This run uses the ASAP7 PDK with modified .lib files. The gates' delay, capacitance and power values were changed, so the results differ from those of the original ASAP7. The other PDK files (.lef, .gds, wire RC) are unchanged.

File: config.mk
export PLATFORM = asap7
export DESIGN_NAME = rr_bus_arbiter
export DESIGN_NICKNAME = d
export VERILOG_FILES = /design/src/rtl/rr_bus_arbiter.sv
export SDC_FILE = /design/constraint.sdc
export NUM_CORES = 1
export LEC_CHECK = 0
export ABC_AREA = 0
export BC_NLDM_LIB_FILES = /design/modified/asap7sc7p5t_AO_RVT_FF_nldm_211120.lib /design/modified/asap7sc7p5t_INVBUF_RVT_FF_nldm_220122.lib /design/modified/asap7sc7p5t_OA_RVT_FF_nldm_211120.lib /design/modified/asap7sc7p5t_SIMPLE_RVT_FF_nldm_211120.lib /design/modified/asap7sc7p5t_SEQ_RVT_FF_nldm_220123.lib
export BUFFER_PORTS_ARGS = -buffer_cell BUFx2_ASAP7_75t_R
export CORE_MARGIN = 1.2
export CORE_UTILIZATION = 53
export CORNER = BC
export CTS_CLUSTER_SIZE = 40
export DETAILED_ROUTE_END_ITERATION = 6
export PLACE_DENSITY_LB_ADDON = 0.3
export SLEW_MARGIN = 15
export SYNTH_ARGS = -nofsm -noshare
export SYNTH_HDL_FRONTEND = slang
export SYNTH_SLANG_ARGS = --single-unit
export TNS_END_PERCENT = 10
File: constraint.sdc
# times in ps, capacitances in fF
create_clock -name clk_i -period 310 [get_ports clk_i]
set_input_delay 62 -clock clk_i [delete_from_list [all_inputs] [get_ports clk_i]]
set_output_delay 62 -clock clk_i [all_outputs]
set_load 1 [all_outputs]
File: src/rtl/rr_bus_arbiter.sv
// rtl/rr_bus_arbiter.sv - round-robin owner arbiter and registered word path for the shared internal bus
module rr_bus_arbiter #(
    parameter int DATA_W   = 18,
    parameter int MAX_HOLD = 8
) (
    input  logic              clk_i,
    input  logic              rst_i,
    input  logic [3:0]        req_i,
    input  logic [3:0]        done_i,
    input  logic [DATA_W-1:0] in0_i,
    input  logic [DATA_W-1:0] in1_i,
    input  logic [DATA_W-1:0] in2_i,
    input  logic [DATA_W-1:0] in3_i,
    output logic [3:0]        grant_o,
    output logic [1:0]        sel_o,
    output logic [DATA_W-1:0] bus_out_o,
    output logic              bus_valid_o,
    output logic              timeout_o
);

    typedef enum logic {IDLE, GRANT} state_t;

    localparam int CNT_W = (MAX_HOLD == 0) ? 1 : $clog2(MAX_HOLD + 1);
    localparam logic [CNT_W-1:0] HOLD_LAST = (MAX_HOLD == 0) ? '0 : CNT_W'(MAX_HOLD - 1);
    localparam logic [CNT_W-1:0] CNT_MAX   = '1;

    state_t            state_q, state_d;
    logic [3:0]        grant_q, grant_d;
    logic [1:0]        sel_q, sel_d;
    logic [1:0]        ptr_q, ptr_d;
    logic [CNT_W-1:0]  hold_q, hold_d;
    logic [DATA_W-1:0] bus_q, bus_d;
    logic              valid_q, valid_d;
    logic              timeout_q, timeout_d;

    logic [1:0]        win;
    logic [1:0]        cand;
    logic              found;
    logic              own_req;
    logic              own_done;
    logic              limit_hit;
    logic              release_own;
    logic [DATA_W-1:0] sel_word;

    // Search starts just past the last owner so every requester gets a turn.
    always_comb begin
        win   = ptr_q;
        cand  = '0;
        found = 1'b0;
        for (int i = 1; i <= 4; i++) begin
            cand = ptr_q + 2'(i);
            if (!found && req_i[cand]) begin
                found = 1'b1;
                win   = cand;
            end
        end
    end

    assign own_req     = req_i[sel_q];
    assign own_done    = done_i[sel_q];
    assign limit_hit   = (MAX_HOLD != 0) && (hold_q == HOLD_LAST);
    assign release_own = own_done || !own_req || limit_hit;

    always_comb begin
        case (sel_q)
            2'd0:    sel_word = in0_i;
            2'd1:    sel_word = in1_i;
            2'd2:    sel_word = in2_i;
            default: sel_word = in3_i;
        endcase
    end

    always_ff @(posedge clk_i) begin
        if (rst_i) begin
            state_q <= IDLE;
        end else begin
            state_q <= state_d;
        end
    end

    always_comb begin
        state_d = state_q;
        case (state_q)
            IDLE:    if (found)       state_d = GRANT;
            GRANT:   if (release_own) state_d = IDLE;
            default: state_d = IDLE;
        endcase
    end

    always_comb begin
        grant_d   = grant_q;
        sel_d     = sel_q;
        ptr_d     = ptr_q;
        hold_d    = hold_q;
        timeout_d = 1'b0;
        case (state_q)
            IDLE: begin
                if (found) begin
                    grant_d = 4'b0001 << win;
                    sel_d   = win;
                    ptr_d   = win;
                    hold_d  = '0;
                end
            end
            GRANT: begin
                hold_d = (hold_q == CNT_MAX) ? hold_q : hold_q + CNT_W'(1);
                if (release_own) begin
                    grant_d   = 4'b0000;
                    // A timeout is reported only when the limit alone forced the release.
                    timeout_d = limit_hit && !own_done && own_req;
                end
            end
            default: ;
        endcase
        bus_d   = (grant_q != 4'b0000) ? sel_word : bus_q;
        valid_d = (grant_q != 4'b0000);
    end

    always_ff @(posedge clk_i) begin
        if (rst_i) begin
            grant_q   <= 4'b0000;
            sel_q     <= 2'd0;
            ptr_q     <= 2'd3;
            hold_q    <= '0;
            bus_q     <= '0;
            valid_q   <= 1'b0;
            timeout_q <= 1'b0;
        end else begin
            grant_q   <= grant_d;
            sel_q     <= sel_d;
            ptr_q     <= ptr_d;
            hold_q    <= hold_d;
            bus_q     <= bus_d;
            valid_q   <= valid_d;
            timeout_q <= timeout_d;
        end
    end

    assign grant_o     = grant_q;
    assign sel_o       = sel_q;
    assign bus_out_o   = bus_q;
    assign bus_valid_o = valid_q;
    assign timeout_o   = timeout_q;

endmodule

File: asap7_excerpts/config.mk
# Excerpt of asap7/config.mk
# The design's config.mk overrides what is set with ?=.
export DONT_USE_CELLS          = *x1p*_ASAP7* *xp*_ASAP7*
export DONT_USE_CELLS          += SDF* ICG*
export IO_PLACER_H             ?= M4
export IO_PLACER_V             ?= M5
export PLACE_DENSITY ?= 0.60
export MIN_ROUTING_LAYER       ?= M2
export MIN_CLK_ROUTING_LAYER   ?= M4
export MAX_ROUTING_LAYER       ?= M7
File: asap7_excerpts/tech.lef
# Excerpt of asap7/lef/asap7_tech_1x_201209.lef
LAYER M1
  TYPE ROUTING ;
  DIRECTION VERTICAL ;
  PITCH 0.036 ;
  WIDTH 0.018 ;
END M1
LAYER M2
  TYPE ROUTING ;
  DIRECTION HORIZONTAL ;
  WIDTH 0.018 ;
  PITCH 0.045 0.036 ;
END M2
LAYER M3
  TYPE ROUTING ;
  DIRECTION VERTICAL ;
  PITCH 0.036 ;
  WIDTH 0.018 ;
END M3
LAYER M4
  TYPE ROUTING ;
  DIRECTION HORIZONTAL ;
  PITCH 0.048 ;
  WIDTH 0.024 ;
END M4
LAYER M5
  TYPE ROUTING ;
  DIRECTION VERTICAL ;
  PITCH 0.048 ;
  WIDTH 0.024 ;
END M5
LAYER M6
  TYPE ROUTING ;
  DIRECTION HORIZONTAL ;
  PITCH 0.064 ;
  WIDTH 0.032 ;
END M6
LAYER M7
  TYPE ROUTING ;
  DIRECTION VERTICAL ;
  PITCH 0.064 ;
  WIDTH 0.032 ;
  TYPE ROUTING ;
  DIRECTION VERTICAL ;
END M7
# Excerpt of asap7/lef/asap7sc7p5t_28_R_1x_220121a.lef
SITE asap7sc7p5t
  CLASS CORE ;
  SIZE 0.054 BY 0.270 ;
END asap7sc7p5t
File: asap7_excerpts/setRC.tcl
# Excerpt of asap7/setRC.tcl
# Resistance in kohm and capacitance in fF, per um of wire. Final timing uses extracted values instead.
set_layer_rc -layer M2 -resistance 4.62311E-02 -capacitance 1.84542E-01
set_layer_rc -layer M3 -resistance 3.63251E-02 -capacitance 1.53955E-01
set_layer_rc -layer M4 -resistance 2.03083E-02 -capacitance 1.89434E-01
set_layer_rc -layer M5 -resistance 1.93005E-02 -capacitance 1.71593E-01
set_layer_rc -layer M6 -resistance 1.18619E-02 -capacitance 1.76146E-01
set_layer_rc -layer M7 -resistance 1.25311E-02 -capacitance 1.47030E-01
set_wire_rc -signal -resistance 3.23151E-02 -capacitance 1.73323E-01
set_wire_rc -clock -resistance 5.13971E-02 -capacitance 1.44549E-01
File: asap7_excerpts/modified/cells.lib
/* Modified .lib (not the original ASAP7 values) */
/* Excerpt of the modified library that the flow read. Cells: for some kinds of gate, the type with
   the most total area after synthesis of run 1. It also covers part of the worst setup path after
   layout of run 1. Some of that path's arcs have their delay table, with only the index points near
   the path's slews and loads. Further tables are examples, with their first few index points only.
   Units and nominal conditions, the same in each file, are given once. Everything else is left out.
   */
/* /design/modified/asap7sc7p5t_AO_RVT_FF_nldm_211120.lib (modified) */
library (asap7sc7p5t_AO_RVT_FF_nldm_211120) {
  delay_model : table_lookup;
  capacitive_load_unit (1,ff);
  leakage_power_unit : "1pW";
  time_unit : "1ps";
  voltage_unit : "1V";
  nom_voltage : 0.77;
  lu_table_template (delay_template_7x7_x1) {
    variable_1 : input_net_transition;
    variable_2 : total_output_net_capacitance;
  }
  cell (AO21x1_ASAP7_75t_R) {
    area : 0.08748;
    leakage_power () {
      value : 71.3531;
    }
    pin (Y) {
      direction : output;
      function : "(A1 * A2) + (B)";
      max_capacitance : 46.08;
      timing () {
        related_pin : "A1";
        timing_sense : positive_unate;
        timing_type : combinational;
        cell_rise (delay_template_7x7_x1) {
          index_1 ("5, 10");
          index_2 ("0.72, 1.44");
          values ( \
            "20.3041, 24.0497", \
            "21.7498, 25.5016" \
          );
        }
      }
    }
    pin (A1) {
      direction : input;
      capacitance : 0.582808;
      rise_capacitance : 0.582808;
      fall_capacitance : 0.574901;
    }
    pin (A2) {
      direction : input;
      capacitance : 0.596123;
      rise_capacitance : 0.596123;
      fall_capacitance : 0.595961;
    }
    pin (B) {
      direction : input;
      capacitance : 0.596395;
      rise_capacitance : 0.589209;
      fall_capacitance : 0.596395;
    }
  }
}
/* /design/modified/asap7sc7p5t_INVBUF_RVT_FF_nldm_220122.lib (modified) */
library (asap7sc7p5t_INVBUF_RVT_FF_nldm_211120) {
  lu_table_template (delay_template_7x7_x1) {
    variable_1 : input_net_transition;
    variable_2 : total_output_net_capacitance;
  }
  cell (BUFx2_ASAP7_75t_R) {
    area : 0.0729;
    leakage_power () {
      value : 83.4995;
    }
    pin (Y) {
      direction : output;
      function : "A";
      max_capacitance : 92.16;
      timing () {
        related_pin : "A";
        timing_sense : positive_unate;
        timing_type : combinational;
        cell_fall (delay_template_7x7_x1) {
          index_1 ("40, 80, 160");
          index_2 ("1.44, 2.88");
          values ( \
            "24.9753, 27.537", \
            "32.1922, 34.954", \
            "42.1886, 45.2443" \
          );
        }
      }
    }
    pin (A) {
      direction : input;
      capacitance : 0.536649;
      rise_capacitance : 0.536649;
      fall_capacitance : 0.536337;
    }
  }
  cell (BUFx3_ASAP7_75t_R) {
    area : 0.08748;
    pin (Y) {
      direction : output;
      function : "A";
      max_capacitance : 92.16;
      timing () {
        related_pin : "A";
        timing_sense : positive_unate;
        timing_type : combinational;
        cell_rise (delay_template_7x7_x1) {
          index_1 ("10, 20, 40");
          index_2 ("5.76, 11.52, 23.04, 46.08");
          values ( \
            "19.2542, 25.0389, 36.2485, 58.4734", \
            "22.2299, 27.9678, 39.181, 61.4227", \
            "26.2259, 32.0644, 43.228, 65.4815" \
          );
        }
      }
    }
    pin (A) {
      direction : input;
      capacitance : 0.644967;
      rise_capacitance : 0.64483;
      fall_capacitance : 0.644967;
    }
  }
  cell (INVx1_ASAP7_75t_R) {
    area : 0.04374;
    leakage_power () {
      value : 43.7057;
    }
    pin (Y) {
      direction : output;
      function : "!A";
      max_capacitance : 46.08;
      timing () {
        related_pin : "A";
        timing_sense : negative_unate;
        timing_type : combinational;
        cell_fall (delay_template_7x7_x1) {
          index_1 ("20, 40, 80");
          index_2 ("5.76, 11.52");
          values ( \
            "28.6864, 46.4878", \
            "36.7874, 55.2243", \
            "48.0963, 71.5973" \
          );
        }
      }
    }
    pin (A) {
      direction : input;
      capacitance : 0.656367;
      rise_capacitance : 0.656331;
      fall_capacitance : 0.656367;
    }
  }
}
/* /design/modified/asap7sc7p5t_OA_RVT_FF_nldm_211120.lib (modified) */
library (asap7sc7p5t_OA_RVT_FF_nldm_211120) {
  lu_table_template (delay_template_7x7_x1) {
    variable_1 : input_net_transition;
    variable_2 : total_output_net_capacitance;
  }
  power_lut_template (power_template_7x7_x1) {
    variable_1 : input_transition_time;
    variable_2 : total_output_net_capacitance;
  }
  cell (OA211x2_ASAP7_75t_R) {
    area : 0.11664;
    leakage_power () {
      value : 142.831;
    }
    pin (Y) {
      direction : output;
      function : "(A1 * B * C) + (A2 * B * C)";
      max_capacitance : 92.16;
      timing () {
        related_pin : "A1";
        timing_sense : positive_unate;
        timing_type : combinational;
        cell_rise (delay_template_7x7_x1) {
          index_1 ("5, 10");
          index_2 ("1.44, 2.88");
          values ( \
            "21.4885, 24.6903", \
            "23.0644, 26.1599" \
          );
        }
      }
      internal_power () {
        related_pin : "C";
        when : "(!A1 * A2 * B)";
        rise_power (power_template_7x7_x1) {
          index_1 ("5, 10");
          index_2 ("1.44, 2.88, 5.76");
          values ( \
            "0.253965, 0.260604, 0.270822", \
            "0.251609, 0.258024, 0.268331" \
          );
        }
      }
    }
    pin (A1) {
      direction : input;
      capacitance : 0.541166;
      rise_capacitance : 0.536639;
      fall_capacitance : 0.541166;
    }
    pin (A2) {
      direction : input;
      capacitance : 0.570419;
      rise_capacitance : 0.570067;
      fall_capacitance : 0.570419;
    }
    pin (B) {
      direction : input;
      capacitance : 0.437017;
      rise_capacitance : 0.437017;
      fall_capacitance : 0.430291;
    }
    pin (C) {
      direction : input;
      capacitance : 0.447261;
      rise_capacitance : 0.447261;
      fall_capacitance : 0.439142;
    }
  }
}
/* /design/modified/asap7sc7p5t_SIMPLE_RVT_FF_nldm_211120.lib (modified) */
library (asap7sc7p5t_SIMPLE_RVT_FF_nldm_250407) {
  lu_table_template (delay_template_7x7) {
    variable_1 : input_net_transition;
    variable_2 : total_output_net_capacitance;
  }
  power_lut_template (power_template_7x7) {
    variable_1 : input_transition_time;
    variable_2 : total_output_net_capacitance;
  }
  cell (AND2x2_ASAP7_75t_R) {
    area : 0.08748;
    cell_leakage_power : 128.859;
    leakage_power () {
      value : 128.859;
    }
    pin (Y) {
      direction : output;
      function : "(A * B)";
      max_capacitance : 92.16;
      timing () {
        related_pin : "A";
        timing_sense : positive_unate;
        timing_type : combinational;
        cell_rise (delay_template_7x7) {
          index_1 ("5, 10");
          index_2 ("1.44, 2.88, 5.76");
          values ( \
            "20.5237, 24.038, 30.1001", \
            "21.8936, 25.4045, 31.4587" \
          );
        }
      }
    }
    pin (A) {
      direction : input;
      capacitance : 0.469387;
      rise_capacitance : 0.469387;
      fall_capacitance : 0.460016;
    }
    pin (B) {
      direction : input;
      capacitance : 0.478919;
      rise_capacitance : 0.478195;
      fall_capacitance : 0.478919;
    }
  }
  cell (NAND2x1_ASAP7_75t_R) {
    area : 0.08748;
    cell_leakage_power : 86.8971;
    leakage_power () {
      value : 86.8971;
    }
    pin (Y) {
      direction : output;
      function : "(!A) + (!B)";
      max_capacitance : 46.08;
      timing () {
        related_pin : "A";
        timing_sense : negative_unate;
        timing_type : combinational;
        cell_rise (delay_template_7x7) {
          index_1 ("5, 10, 20");
          index_2 ("0.72, 1.44");
          values ( \
            "12.3304, 15.5139", \
            "14.9364, 18.139", \
            "19.5479, 23.3585" \
          );
        }
      }
      internal_power () {
        related_pin : "B";
        rise_power (power_template_7x7) {
          index_1 ("5, 10");
          index_2 ("0.72, 1.44");
          values ( \
            "0.222733, 0.243519", \
            "0.203146, 0.22118" \
          );
        }
      }
    }
    pin (A) {
      direction : input;
      capacitance : 0.841604;
      rise_capacitance : 0.841604;
      fall_capacitance : 0.815342;
    }
    pin (B) {
      direction : input;
      capacitance : 0.842829;
      rise_capacitance : 0.841573;
      fall_capacitance : 0.842829;
    }
  }
  cell (NOR2x1_ASAP7_75t_R) {
    area : 0.08748;
    cell_leakage_power : 59.176;
    leakage_power () {
      value : 59.176;
    }
    pin (Y) {
      direction : output;
      function : "(!A * !B)";
      max_capacitance : 46.08;
      timing () {
        related_pin : "A";
        timing_sense : negative_unate;
        timing_type : combinational;
        cell_rise (delay_template_7x7) {
          index_1 ("5, 10, 20");
          index_2 ("0.72, 1.44, 2.88");
          values ( \
            "11.9441, 15.2695, 21.7737", \
            "14.0895, 17.5211, 24.0578", \
            "16.8535, 20.9449, 28.2082" \
          );
        }
      }
    }
    pin (A) {
      direction : input;
      capacitance : 0.936918;
      rise_capacitance : 0.905365;
      fall_capacitance : 0.936918;
    }
    pin (B) {
      direction : input;
      capacitance : 0.949603;
      rise_capacitance : 0.949603;
      fall_capacitance : 0.947918;
    }
  }
  cell (OR3x1_ASAP7_75t_R) {
    area : 0.08748;
    cell_leakage_power : 48.0524;
    leakage_power () {
      value : 48.0524;
    }
    pin (Y) {
      direction : output;
      function : "(A) + (B) + (C)";
      max_capacitance : 46.08;
      timing () {
        related_pin : "A";
        timing_sense : positive_unate;
        timing_type : combinational;
        cell_rise (delay_template_7x7) {
          index_1 ("5, 10");
          index_2 ("0.72, 1.44, 2.88");
          values ( \
            "11.7829, 14.238, 18.8396", \
            "13.4428, 15.901, 20.5115" \
          );
        }
      }
    }
    pin (A) {
      direction : input;
      capacitance : 0.627547;
      rise_capacitance : 0.627547;
      fall_capacitance : 0.626368;
    }
    pin (B) {
      direction : input;
      capacitance : 0.58866;
      rise_capacitance : 0.577402;
      fall_capacitance : 0.58866;
    }
    pin (C) {
      direction : input;
      capacitance : 0.620417;
      rise_capacitance : 0.607836;
      fall_capacitance : 0.620417;
    }
  }
}
/* /design/modified/asap7sc7p5t_SEQ_RVT_FF_nldm_220123.lib (modified) */
library (asap7sc7p5t_SEQ_RVT_FF_nldm_220123) {
  lu_table_template (delay_template_7x7) {
    variable_1 : input_net_transition;
    variable_2 : total_output_net_capacitance;
  }
  power_lut_template (passive_power_template_7x1) {
    variable_1 : input_transition_time;
  }
  cell (DFFHQNx1_ASAP7_75t_R) {
    area : 0.2916;
    leakage_power () {
      value : 114.53;
    }
    pin (QN) {
      direction : output;
      function : "IQN";
      max_capacitance : 46.08;
      timing () {
        related_pin : "CLK";
        timing_sense : non_unate;
        timing_type : rising_edge;
        cell_rise (delay_template_7x7) {
          index_1 ("20, 40, 80");
          index_2 ("0.72, 1.44");
          values ( \
            "40.923, 44.523", \
            "44.9253, 48.5319", \
            "50.1351, 53.7414" \
          );
        }
      }
    }
    pin (CLK) {
      direction : input;
      capacitance : 0.459369;
      rise_capacitance : 0.455355;
      fall_capacitance : 0.459369;
      internal_power () {
        when : "(!D * !QN)";
        fall_power (passive_power_template_7x1) {
          index_1 ("5, 10, 20");
          values ( \
            "0.781034, 0.774729, 0.769118" \
          );
        }
      }
    }
    pin (D) {
      direction : input;
      capacitance : 0.546788;
      rise_capacitance : 0.546788;
      fall_capacitance : 0.544945;
    }
    ff (IQN,IQNN) {
      clocked_on : "CLK";
      next_state : "!D";
    }
  }
}
Results with the modified .lib:
Word-level counts from Yosys, hierarchy flattened
Index checks and enable logic that the tools add are counted.
{"block": "op_classes", "addsub": 4, "multipliers": 0, "n_div": 0, "n_lt_le_gt_ge": 5, "n_eq_ne": 7, "n_shift": 1, "muxes": 30, "n_bitwise": 2, "n_reduce_logical": 18}
{"operator": "case mux 18 bit (3 select lines)", "n": 1}
{"operator": "2-to-1 mux 4 bit", "n": 4}
{"operator": "case mux 4 bit (2 select lines)", "n": 2}
{"operator": "< comparator 2 x 3 -> 1 bit, second input constant", "n": 5}
{"operator": "binary-select mux 1 bit (select 2 bit)", "n": 6}
{"operator": "2-to-1 mux 1 bit", "n": 12}
{"operator": "2-to-1 mux 2 bit", "n": 4}
{"operator": "AND reduction 2 bit", "n": 3}
{"operator": "logical AND 1 bit", "n": 5}
{"operator": "logical NOT 1 bit", "n": 5}
{"operator": "adder 2 bit, second input constant", "n": 2}
{"operator": "adder 4 x 1 -> 4 bit, second input constant", "n": 1}
{"operator": "== test 4 x 3 -> 1 bit, second input constant", "n": 1}
{"operator": "== test 4 bit, second input constant", "n": 1}
{"operator": "inequality test 2 bit, second input constant", "n": 2}
{"operator": "nonzero test 4 bit", "n": 1}
{"operator": "left shift 1 x 2 -> 4 bit, first input constant", "n": 1}
{"operator": "OR reduction 3 bit", "n": 1}
{"operator": "adder 2 x 1 -> 2 bit, second input constant", "n": 1}
{"operator": "== test 2 x 1 -> 1 bit, second input constant", "n": 1}
{"operator": "== test 2 bit, second input constant", "n": 1}
{"operator": "logical NOT 2 bit", "n": 1}
{"operator": "logical OR 1 bit", "n": 2}
{"operator": "inequality test 2 x 1 -> 1 bit, second input constant", "n": 1}
{"operator": "2 further kinds", "n": 3}
{"block": "totals", "reg_bits": 33, "latch_bits": 0, "mem_bits_rw": 0, "rom_bits": 0, "inputBits": 82, "output_inout_bits": 26, "elab_cells": 75, "n_memories": 0}

Longest topological paths before layout
Gate-level depths: netlist of run 1.
{"block": "depth", "word_depth": 16, "ltp_mapped": 7, "mapped_depth_nobuf": 5}

Worst setup path before layout of run 1
OpenSTA, ideal clock, no wires.
{"block": "synth_path", "path_type": "in2reg", "start": "input port req_i[0]", "end": "register grant_q[0], in the netlist grant_o[0]", "setup_ps": 15.2, "t_arrival_ps": 201.2, "required_time_ps": 294.8, "path_slack_ps": 93.6, "path_stages": 5, "path_buffers": 0, "cell_sequence": "INVx3 -> AO22x1 -> AO32x1 -> NOR2x1 -> AO33x2"}
{"block": "synth_between", "elab_chain_len": 15, "elab_cells_between_ends": 33, "cone_classes": "eq/ne (2); shift (1); mux (20); reduce/logical (10)"}
{"element": "start, declared", "line_no": "8", "source": "input logic [3:0] req_i,"}
{"element": "binary-select mux 1 bit (select 2 bit)", "line_no": "52", "source": "if (!found && req_i[cand]) begin"}
{"element": "2-to-1 mux 1 bit (not written as such)", "line_no": "52"}
{"element": "2-to-1 mux 1 bit", "line_no": "52"}
{"element": "logical NOT 1 bit", "line_no": "52"}
{"element": "logical AND 1 bit", "line_no": "52"}
{"element": "2-to-1 mux 1 bit", "line_no": "52"}
{"element": "logical NOT 1 bit", "line_no": "52"}
{"element": "logical AND 1 bit", "line_no": "52"}
{"element": "2-to-1 mux 1 bit", "line_no": "52"}
{"element": "logical NOT 1 bit", "line_no": "52"}
{"element": "logical AND 1 bit", "line_no": "52"}
{"element": "2-to-1 mux 2 bit", "line_no": "52"}
{"element": "left shift 1 x 2 -> 4 bit", "line_no": "99", "source": "grant_d = 4'b0001 << win;"}
{"element": "2-to-1 mux 4 bit", "line_no": "98", "source": "if (found) begin"}
{"element": "case mux 4 bit (2 select lines)", "line_no": "96", "source": "case (state_q)"}
{"element": "end signal, assigned", "line_no": "129", "source": "grant_q <= grant_d;"}
{"element": "end, declared", "line_no": "28", "source": "logic [3:0] grant_q, grant_d;"}
Parallel ways exist; a longest one is shown, timed or not. The select of a mux whose other input is x is not followed.
A chain may end at the register's enable or synchronous reset.

Worst setup path after layout of run 1
{"block": "layout_path", "start": "register sel_q[1], in the netlist sel_o[1]", "end": "output port sel_o[1]"}
{"element": "start, declared", "line_no": "29", "source": "logic [1:0] sel_q, sel_d;"}
{"element": "start signal, assigned", "line_no": "130", "source": "sel_q <= sel_d;"}
{"element": "end, declared", "line_no": "15", "source": "output logic [1:0] sel_o,"}
No word-level cell between the ends.

Use of the excerpt's cells after synthesis of run 1
{"lib_cell": "DFFHQNx1", "n": 33, "area_um2": 9.623}
{"lib_cell": "OA211x2", "n": 41, "area_um2": 4.782}
{"lib_cell": "NAND2x1", "n": 40, "area_um2": 3.499}
{"lib_cell": "INVx1", "n": 72, "area_um2": 3.149}
{"lib_cell": "OR3x1", "n": 21, "area_um2": 1.837}
{"lib_cell": "NOR2x1", "n": 18, "area_um2": 1.575}
{"lib_cell": "BUFx2", "n": 16, "area_um2": 1.166}
{"lib_cell": "AO21x1", "n": 6, "area_um2": 0.525}
{"lib_cell": "AND2x2", "n": 5, "area_um2": 0.437}
{"lib_cell": "BUFx3", "n": 1, "area_um2": 0.087}
{"lib_cell": "other types (14)", "n": 50, "area_um2": 5.584}
{"lib_cell": "all cells", "n": 303, "area_um2": 32.266}

Cell delays on the worst setup path of the routed design of run 1
Extracted parasitics: loads include the wires, and delays are computed at the effective capacitance, not at the whole load.
{"block": "layout_path_start", "path_type": "reg2out", "launch_clock_arrival_ps": 39.0}
{"lib_cell": "DFFHQNx1", "arc": "CLK -> QN", "edges": "rise -> rise", "input_wire_delay_ps": 0.0, "input_transition_ps": 21.7, "output_load_fF": 1.37, "cell_delay_ps": 44.5}
{"lib_cell": "BUFx3", "arc": "A -> Y", "edges": "rise -> rise", "input_wire_delay_ps": 0.1, "input_transition_ps": 18.1, "output_load_fF": 22.02, "cell_delay_ps": 35.0}
{"lib_cell": "INVx1", "arc": "A -> Y", "edges": "rise -> fall", "input_wire_delay_ps": 1.5, "input_transition_ps": 56.0, "output_load_fF": 7.36, "cell_delay_ps": 46.1}
{"lib_cell": "BUFx2", "arc": "A -> Y", "edges": "fall -> fall", "input_wire_delay_ps": 2.1, "input_transition_ps": 66.4, "output_load_fF": 1.34, "cell_delay_ps": 29.5}
{"block": "layout_path_end", "t_arrival_ps": 198.0, "required_time_ps": 248.0, "path_slack_ps": 50.0}

Results with the modified .lib:
==> results_dict.tcl, run 1 <==
set metrics [dict create \
    run_status "finished clean" \
    p_int_w 0.000436 \
    fin_util 0.706 \
    area_growth_pct 27.7 \
    ir_drop_mv 3.55 \
    holdPathStages 2 \
    num_antenna_cells 0 \
    start_util 0.553 \
    wl_m3_um 347 \
    fin_setup_tns_ps 0 \
    grt-ovfl-total 0 \
    dieHeight_um 10.2 \
    ys_top_cells_by_area "DFFHQNx1 (30%), OA211x2 (15%), NAND2x1 (11%), INVx1 (9.8%), OA21x2 (6.3%)" \
    synth_most_common_cell "INVx1" \
    synth_ff_type "DFFHQNx1" \
    syn_area_per_cell_um2 0.106 \
    reg2reg_from "sel_o[0]$_SDFFE_PP0P_" \
    grt_usage 0.0937 \
    synth_top_area_frac 0.298 \
    grt_pass1_wl_um 1220 \
    clock_latency_ps 39 \
    max_freq_mhz 3850 \
    via_per_inst 6.34 \
    wl_m2_um 257 \
    cp_max_fo 29 \
    dieArea_um2 104 \
    ys_warn_count 1 \
    mappedNetlistArea_um2 32.3 \
    skew_ps 2.28 \
    cts_buffers 5 \
    p_switching_w 0.000213 \
    crit_required_ps 248 \
    hold_violations 0 \
    route.vias.total 2910 \
    yosys-top-cells-count "INVx1 (72), OA211x2 (41), NAND2x1 (40), DFFHQNx1 (33), OR3x1 (21)" \
    layout-drive-gt1-share 0.471 \
    firstDrtPassIters 4 \
    worstMarginPinSlew_ps 157 \
    grt_max_degree 30 \
    reg2regPathDepth 5 \
    ant_nets 0 \
    postCtsSetupBuffers 0 \
    gp_congestion 0.541 \
    drtIter0Drc 32 \
    port-buffer-count 107 \
    p_leak_nw 25.3 \
    slew_violations 0 \
    wl_m4_um 105 \
    yosysTopAreaCell "DFFHQNx1" \
    synth_seq_cells 33 \
    dieWidth_um 10.2 \
    combPwrFrac 0.490 \
    setup_viol 0 \
    cts_tree "built" \
    drc 0 \
    final_nets 485 \
    critical_path_class "register to primary output" \
    clkTransAtPathRegs_ps 22 \
    num_io_pins 108 \
    grt_pass1_vias 2817 \
    min_path_type "register to register" \
    clkPwrFrac 0.126 \
    r2r_end "grant_o[0]$_SDFFE_PP0P_" \
    async_reset_ff_frac 0 \
    setup.worst_path.end_class "primary output" \
    drv_cap 0 \
    n_fill_cell 356 \
    wl_um 786 \
    synth_cell_types 24 \
    num_rows 28 \
    wl_per_cell_um 1.71 \
    cts_root_buffer "BUFx2" \
    power_frac_seq 0.384 \
    fin_crit_sh 0.839 \
    cts_buffer_depth 2 \
    clock_sinks 33 \
    p_sw_frac 0.328 \
    core_um2 58.4 \
    syn_nets 385 \
    hpwl_um 628 \
    rsz0062_at_grt "no" \
    critPathLaunchType "register" \
    power_density_mw_per_mm2 15800 \
    post_cts_hold_buffer_count 0 \
    yosysSeqAreaShare 0.298 \
    hold_path_end "bus_out_o[14]$_SDFFE_PP0P_" \
    synthCells 303 \
    reg2reg_slack_ps 61 \
    ctsHtreeMaxLevel 2 \
    cts_resized 0 \
    post-route-min-period_ps 260 \
    hold_path_startpoint "bus_out_o[14]$_SDFFE_PP0P_" \
    cp.arrival_ps 198 \
    max_slew_margin 0.508 \
]
[stage by stage]
| step | instance area [um2] | setup WS, ps | std cells | power [W] | hold slack (ps) |
|---|---|---|---|---|---|
| floorplan | 32.3 | 93.6 | 303 | 0.000511 | 55.3 |
| global placement | 40.6 | 69.2 | 452 | 0.000570 | 56.3 |
| detailed placement | 40.6 | 65.4 | 452 | 0.000574 | 56.6 |
| CTS | 41.2 | 49.4 | 459 | 0.000651 | 57.9 |
| global route | 41.2 | 40.1 | 459 | 0.000673 | 59.9 |
| finish | 41.2 | 50.0 | 459 | 0.000649 | 57.8 |
[placed cells by master (no fill, tap or decap), drive strengths merged]
cell type  count
AO32           3
AO33           2
DFFHQN        33
OR3           22
BUF          119
OA21          20
INV           73
OR4            4
AND4           2
AOI21          3
AO22           2
AND3           4
AND2           5
NAND2         40
AO21           6
NAND3          1
OA211         41
OAI21          4
NOR2          18
AO31           1
[registers in the layout, summed over array words and instances (netlist names)]
register	count
grant_o	4
bus_out_o	18
ptr_q	2
sel_o	2
state_q	1
bus_valid_o	1
hold_q	4
timeout_o	1
[metal layers]
layer  part of all wire  global-route usage  vias to the layer above
M7                    0                   0                        -
M6                    0                   0                        0
M5                0.095              0.0596                        0
M4                 0.13              0.0410                       65
M3                 0.44               0.179                      220
M2                 0.33               0.181                     1433
M1                    -                   -                     1192
[final cells by class]
cell class                      instances  area, um2  area share
Timing Repair Buffer                  112       8.24       0.200
Sequential cell                        33       9.62       0.234
Inverter                               73       3.22      0.0782
Tap cell                               56       1.63      0.0396
Multi-Input combinational cell        178       17.9       0.434
Clock buffer                            7      0.612      0.0149
[kinds of logic (layout without fill, tap and decap cells)]
family / Yosys count / count (layout) / share of synthesized area
AND/OR/NAND/NOR: 96 / 96 / 0.266
buffers and inverters: 92 / 192 / 0.148
AO/OA/AOI/OAI: 82 / 82 / 0.288
flip-flops: 33 / 33 / 0.298
[worst max-delay path: stages, from the launching register on]
cell	delay, ps
DFFHQNx1	44
BUFx3	35
INVx1	46
BUFx2	30
[power groups by stage]
| stage | clock [W] | combinational (W) | sequential [W] |
|---|---|---|---|
| finish | 0.0000820 | 0.000318 | 0.000249 |
| global route | 0.0000874 | 0.000334 | 0.000251 |
| CTS | 0.0000832 | 0.000318 | 0.000249 |
| detailed placement | 0 | 0.000318 | 0.000256 |
| global placement | 0 | 0.000314 | 0.000256 |
| floorplan | 0 | 0.000260 | 0.000251 |
[worst max path at each step]
stage                                     start                      end  slack [ps]  depth (start not counted)
after floorplan                        req_i[0]  grant_o[0]$_SDFFE_PP0P_          94                          5
after global placement                 req_i[0]  grant_o[0]$_SDFFE_PP0P_          69                          6
after detailed placement  sel_o[0]$_SDFFE_PP0P_  grant_o[0]$_SDFFE_PP0P_          65                          5
after CTS                 sel_o[1]$_SDFFE_PP0P_                 sel_o[1]          49                          3
after global routing      sel_o[1]$_SDFFE_PP0P_                 sel_o[1]          40                          3
final                     sel_o[1]$_SDFFE_PP0P_                 sel_o[1]          50                          3
(Power assumes the default switching activity.)
==> inputs of run 2 (changes only) <==
--- a/config.mk
+++ b/config.mk
@@ -5,11 +5,11 @@
 export SDC_FILE = /design/constraint.sdc
 export NUM_CORES = 1
 export LEC_CHECK = 0
-export ABC_AREA = 0
+export ABC_AREA = 1
 export BC_NLDM_LIB_FILES = /design/modified/asap7sc7p5t_AO_RVT_FF_nldm_211120.lib /design/modified/asap7sc7p5t_INVBUF_RVT_FF_nldm_220122.lib /design/modified/asap7sc7p5t_OA_RVT_FF_nldm_211120.lib /design/modified/asap7sc7p5t_SIMPLE_RVT_FF_nldm_211120.lib /design/modified/asap7sc7p5t_SEQ_RVT_FF_nldm_220123.lib
 export BUFFER_PORTS_ARGS = -buffer_cell BUFx2_ASAP7_75t_R
 export CORE_MARGIN = 1.2
-export CORE_UTILIZATION = 53
+export CORE_UTILIZATION = 46
 export CORNER = BC
 export CTS_CLUSTER_SIZE = 40
 export DETAILED_ROUTE_END_ITERATION = 6
==> constraint.sdc (replaced) <==
# times in ps, capacitances in fF
create_clock -name clk_i -period 230 [get_ports clk_i]
set_input_delay 46 -clock clk_i [delete_from_list [all_inputs] [get_ports clk_i]]
set_output_delay 46 -clock clk_i [all_outputs]
set_load 1 [all_outputs]
Results with the modified .lib:
==> run 2 against run 1 <==
Net effect: the flow now finishes with violations (setup timing); critical path depth grew 5; sequential power is 60% higher; core utilization is 5.6 points lower; global-route usage fell by 0.98 points; synthesized area increased by 12%; synthesized cell count is 6.9% higher; worst hold slack got worse by 43 ps; worst setup slack got worse by 73 ps; power grew to 2.8 times the previous value; via count grew 9.2%; clock power increased by 63%; largest cell class unchanged.
==> results_dict.tcl, run 2 <==
set metrics [dict create \
    cts_buffer_depth 2 \
    wl_per_cell_um 1.63 \
    fin_area_um2 49.4 \
    yosysSeqAreaShare 0.267 \
    ctsHtreeMaxLevel 2 \
    mappedNetlistArea_um2 36.0 \
    power_density_mw_per_mm2 36600 \
    gp_congestion 0.546 \
    largest_reg_flops 18 \
    ys_top_cells_by_area "DFFHQNx1 (27%), OAI21x1 (14%), INVx1 (8.9%), AO21x1 (8.3%), OA21x2 (5.9%)" \
    final_nets 545 \
    slew_violations 0 \
    hold_violations 0 \
    setup.worst_path.end_class "register" \
    cts_tree "built" \
    syn_nets 406 \
    final_cell_mix "BUFx2 (112), INVx1 (72), OAI21x1 (43)" \
    async_reset_ff_frac 0 \
    yosysTopAreaCell "DFFHQNx1" \
    synth_cell_types 32 \
    max_slew_margin 0.827 \
    clkTransAtPathRegs_ps 25 \
    final_common_cell "BUFx2" \
    min_path_type "primary input to register" \
    stdcell_count 528 \
    register_area_um2 9.62 \
    drv_cap 0 \
    port-buffer-count 107 \
    p_leak_nw 31.6 \
    critical_path_class "register to register" \
    num_antenna_cells 0 \
    dieArea_um2 127 \
    highest_layer "M5" \
    critPathLaunchType "register" \
    post-place-cells 519 \
    cts_root_buffer "BUFx2" \
    grt_pass1_wl_um 1390 \
    firstDrtPassIters 3 \
    synth_most_common_cell "INVx1" \
    ys_warn_count 1 \
    synth_top_area_frac 0.267 \
    clock_latency_ps 41 \
    multi_input_area_um2 21.7 \
    fin_crit_sh 1.10 \
    wl_m3_um 387 \
    max_freq_mhz 3950 \
    num_rows 32 \
    n_fill_cell 432 \
    synth_seq_cells 33 \
    run_status "complete, but fails checks" \
    grt-ovfl-total 0 \
    area_growth_pct 37.1 \
    worst_slack_ps -23.3 \
    wl_m2_um 314 \
    power_w 0.00181 \
    drc 0 \
    syn_area_per_cell_um2 0.111 \
    via_per_inst 6.02 \
    post-route-min-period_ps 253 \
    skew_ps 3.45 \
    drtIter0Drc 51 \
    placedInstanceArea_um2 48.1 \
    wl_m4_um 102 \
    cts_buffers 5 \
    ir_drop_mv 8.85 \
    post_cts_hold_buffer_count 0 \
    fin_setup_tns_ps -186 \
    yosys-top-cells-count "INVx1 (73), OAI21x1 (43), AO21x1 (34), DFFHQNx1 (33), NAND2x1 (23)" \
    start_util 0.474 \
    layout-drive-gt1-share 0.461 \
    worstMarginPinSlew_ps 55.4 \
    grt_max_degree 21 \
    cp.arrival_ps 283 \
    grt_pass1_vias 3156 \
    synthCells 324 \
    rsz0062_at_grt "yes" \
    grt_usage 0.0839 \
    failed_checks "setup timing" \
    setup_viol 11 \
    route.vias.total 3179 \
    dieWidth_um 11.2 \
    hpwl_um 716 \
    num_io_pins 108 \
    crit_required_ps 260 \
    clock_sinks 33 \
    ant_nets 0 \
    wl_um 860 \
    dieHeight_um 11.2 \
    synth_ff_type "DFFHQNx1" \
    core_um2 76.0 \
    cp_max_fo 7 \
]
-- run 2: cell types whose count changed after synthesis, moves of 4 or more --
cell | previous run | this run
OA211x2 | 41 | 1
OAI21x1 | 4 | 43
AO21x1 | 6 | 34
OR3x1 | 21 | 1
NAND2x1 | 40 | 23
AO22x1 | 2 | 13
BUFx2 | 16 | 9
NAND2x2 | 0 | 6
AO221x1 | 0 | 5
INVx2 | 0 | 4
-- run 2: worst max-delay path, stage by stage, from the launching register on --
cell and delay [ps]:
DFFHQNx1 49, BUFx6f 23, NOR2x1 28, OAI21x1 19, INVx2 13, OAI21x1 18, AOI21x1 27, OR4x1 49
OAI21x1 14
-- run 2: per-stage QoR --
| step | setup slack (ps) | util | hold slack (ps) |
|---|---|---|---|
| 2_1_floorplan | -16.6 | - | 40.4 |
| 4_1_cts | -23.1 | 0.643 | 12.8 |
| 6_report | -23.3 | 0.649 | 14.6 |
| 3_3_place_gp | -20.5 | 0.632 | 54.8 |
| 3_5_place_dp | -23.3 | 0.632 | 54.7 |
| 5_1_grt | -32.8 | 0.649 | 11.9 |
-- run 2: cell families (layout without fill, tap and decap cells) --
family	count (synthesis)	after routing	synth area share
buf+inv	94	234	0.144
simple gates	74	74	0.212
xor+xnor	2	2	0.00890
compound gates	121	121	0.367
flops	33	33	0.267
-- run 2: per-layer routing --
metal / vias to the layer above / global-route usage
M7: - / 0
M6: 0 / 0
M5: 0 / 0.0369
M4: 61 / 0.0276
M3: 197 / 0.162
M2: 1603 / 0.182
M1: 1318 / -
-- run 2: power breakdown --
part / switching (W) / total [W] / internal (W)
Clock: 0.0000738 / 0.000134 / 0.0000602
Sequential: 0.0000310 / 0.000399 / 0.000368
Combinational: 0.000652 / 0.00127 / 0.000620
Total: 0.000757 / 0.00181 / 0.00105
-- run 2: timing repair --
action | CTS | global route
gates resized for setup | 1 | 7
setup buffers | 0 | 1
pin swaps | 6 | 3
endpoints found under the setup margin | 10 | 12
-- run 2: worst paths after layout --
path	from	to	slack, ps	depth (start not counted)
hold reg to reg	hold_q[2]$_SDFFE_PP0P_	hold_q[2]$_SDFFE_PP0P_	56	2
hold / removal	rst_i	sel_o[1]$_SDFFE_PP0P_	15	2
setup / recovery	ptr_q[0]$_SDFFE_PP1P_	grant_o[1]$_SDFFE_PP0P_	-23	8
setup reg to reg	ptr_q[0]$_SDFFE_PP1P_	grant_o[1]$_SDFFE_PP0P_	-23	8
-- run 2: layout make-up --
class | instances | share of cell area
multi-input combinational | 197 | 0.440
timing repair buffer | 146 | 0.235
sequential | 33 | 0.195
inverter | 80 | 0.0762
tap | 64 | 0.0378
clock buffer | 6 | 0.0139
clock inverter | 2 | 0.00236
==> inputs of run 3 (changes only) <==
--- a/config.mk
+++ b/config.mk
@@ -5,11 +5,11 @@
 export SDC_FILE = /design/constraint.sdc
 export NUM_CORES = 1
 export LEC_CHECK = 0
-export ABC_AREA = 1
+export ABC_AREA = 0
 export BC_NLDM_LIB_FILES = /design/modified/asap7sc7p5t_AO_RVT_FF_nldm_211120.lib /design/modified/asap7sc7p5t_INVBUF_RVT_FF_nldm_220122.lib /design/modified/asap7sc7p5t_OA_RVT_FF_nldm_211120.lib /design/modified/asap7sc7p5t_SIMPLE_RVT_FF_nldm_211120.lib /design/modified/asap7sc7p5t_SEQ_RVT_FF_nldm_220123.lib
 export BUFFER_PORTS_ARGS = -buffer_cell BUFx2_ASAP7_75t_R
 export CORE_MARGIN = 1.2
-export CORE_UTILIZATION = 46
+export CORE_UTILIZATION = 45
 export CORNER = BC
 export CTS_CLUSTER_SIZE = 40
 export DETAILED_ROUTE_END_ITERATION = 6
Results with the modified .lib:
==> run 3 against run 2 <==
Net effect: the flow now finishes without violations; global-route usage decreased by 0.42 points; clock skew increased by 0.18 ps; sequential power decreased by 16%; final cell count decreased by 11%; sequential share of layout area increased by 3.5 points; wire length decreased by 10%; clock power decreased by 6%; largest power group unchanged.
==> results_dict.tcl, run 3 (synthesis results as in run 1) <==
set metrics [dict create \
    run_status "finished clean" \
    critical-path-top-delay-family "flip-flops" \
    ant_nets 0 \
    firstDrtPassIters 4 \
    post-route-min-period_ps 219 \
    placedInstanceArea_um2 41.1 \
    grt_max_degree 44 \
    max_freq_mhz 4570 \
    clkTransAtPathRegs_ps 24 \
    wl_um 771 \
    wl_m3_um 330 \
    cp.arrival_ps 245 \
    skew_ps 3.63 \
    post_cts_hold_buffer_count 0 \
    drv_cap 0 \
    critical_path_class "register to register" \
    grt_pass1_wl_um 1250 \
    hold_violations 0 \
    p_leak_nw 25.8 \
    fin_util 0.614 \
    cts_resized 0 \
    clock_sinks 33 \
    wl_per_cell_um 1.65 \
    ctsHtreeMaxLevel 2 \
    crit_chain "BUFx3 -> NAND2x1 -> OA211x2 -> OR3x1 -> OA21x2 -> NOR2x1" \
    fin_area_um2 41.9 \
    max_slew_margin 0.737 \
    fin_setup_tns_ps 0 \
    postCtsSetupBuffers 0 \
    critPathLaunchType "register" \
    ir_drop_mv 5.11 \
    rsz0062_at_grt "no" \
    final_common_cell "BUFx2" \
    start_util 0.473 \
    cts_tree "built" \
    setup.worst_path.end_class "register" \
    dieWidth_um 10.9 \
    dieHeight_um 10.9 \
    power_w 0.000895 \
    num_antenna_cells 0 \
    slew_violations 0 \
    cp_max_fo 33 \
    largest_reg_flops 18 \
    wl_m4_um 79 \
    route.vias.total 2915 \
    crit_required_ps 257 \
    setup_viol 0 \
    grt_usage 0.0797 \
    num_rows 30 \
    fin_crit_sh 0.950 \
    crit_buf_inv 1 \
    power_density_mw_per_mm2 21400 \
    min_path_type "primary input to register" \
    grt_pass1_vias 2779 \
    final_nets 489 \
    core_um2 68.2 \
    layout-drive-gt1-share 0.478 \
    drtIter0Drc 94 \
    wl_m2_um 302 \
    worstMarginPinSlew_ps 84.2 \
    num_io_pins 108 \
    drc 0 \
    via_per_inst 6.23 \
    clock_latency_ps 40 \
    slowest_delay_ps 53 \
    grt-ovfl-total 0 \
    port-buffer-count 107 \
    cts_buffer_depth 2 \
    gp_congestion 0.534 \
    dieArea_um2 118 \
    cts_root_buffer "BUFx2" \
    cp_slowest_cell "DFFHQNx1" \
    hpwl_um 609 \
    cts_buffers 5 \
    area_growth_pct 29.8 \
    final_cell_mix "BUFx2 (112), INVx1 (72), OA211x2 (41)" \
]
-- run 3: cell types whose count changed in the layout (fill, tap and decap cells not counted), moves of 6 or more --
cell,change
OA211x2,+40
OAI21x1,-39
AO21x1,-28
BUFx3,-24
NAND2x1,+21
OR3x1,+20
AO22x1,-11
NAND2x2,-10
NOR2x2,-7
INVx2,-6
-- run 3: through the flow --
step / setup WS [ps] / hold slack (ps) / cells
2_1_floorplan: 25.7 / 55.3 / 303
3_3_place_gp: 4.53 / 56.3 / 460
3_5_place_dp: 2.74 / 56.4 / 460
4_1_cts: 11.7 / 46.8 / 468
5_1_grt: 2.16 / 51.0 / 468
6_report: 11.4 / 49.7 / 468
-- run 3: routing by layer --
metal / global-route usage / vias to the layer above / share of wire
M1: - / 1201 / -
M2: 0.174 / 1442 / 0.39
M3: 0.143 / 208 / 0.43
M4: 0.0336 / 64 / 0.10
M5: 0.0399 / 0 / 0.075
M6: 0 / 0 / 0
M7: 0 / - / 0
-- run 3: worst paths after layout --
check / start / end / slack [ps] / cells past startpoint
setup / recovery: sel_o[0]$_SDFFE_PP0P_ / bus_out_o[7]$_SDFFE_PP0P_ / 11 / 6
hold / removal: rst_i / hold_q[0]$_SDFFE_PP0P_ / 50 / 3
setup reg to reg: sel_o[0]$_SDFFE_PP0P_ / bus_out_o[7]$_SDFFE_PP0P_ / 11 / 6
hold reg to reg: bus_out_o[0]$_SDFFE_PP0P_ / bus_out_o[0]$_SDFFE_PP0P_ / 57 / 2
-- run 3: cell type report --
type	instances	area (um2)
clock inverters	1	0.0583
clock buffers	7	0.714
multi-input cells	178	17.9
repair buffers	116	8.65
fillers	415	26.3
flip-flops and latches	33	9.62
well taps	60	1.75
inverters	73	3.22
-- run 3: power by group --
part	total, W	internal (W)	leakage, nW	switching [W]
registers	0.000337	0.000310	4.04	0.0000272
logic	0.000432	0.000237	21.2	0.000195
clock network	0.000126	0.0000586	0.545	0.0000678
total	0.000895	0.000605	25.8	0.000290
-- run 3: worst register-to-register path, stage by stage (launching register included) --
cell and delay [ps]:
DFFHQNx1 53, BUFx3 36, NAND2x1 32, OA211x2 33, OR3x1 24, OA21x2 15
NOR2x1 12
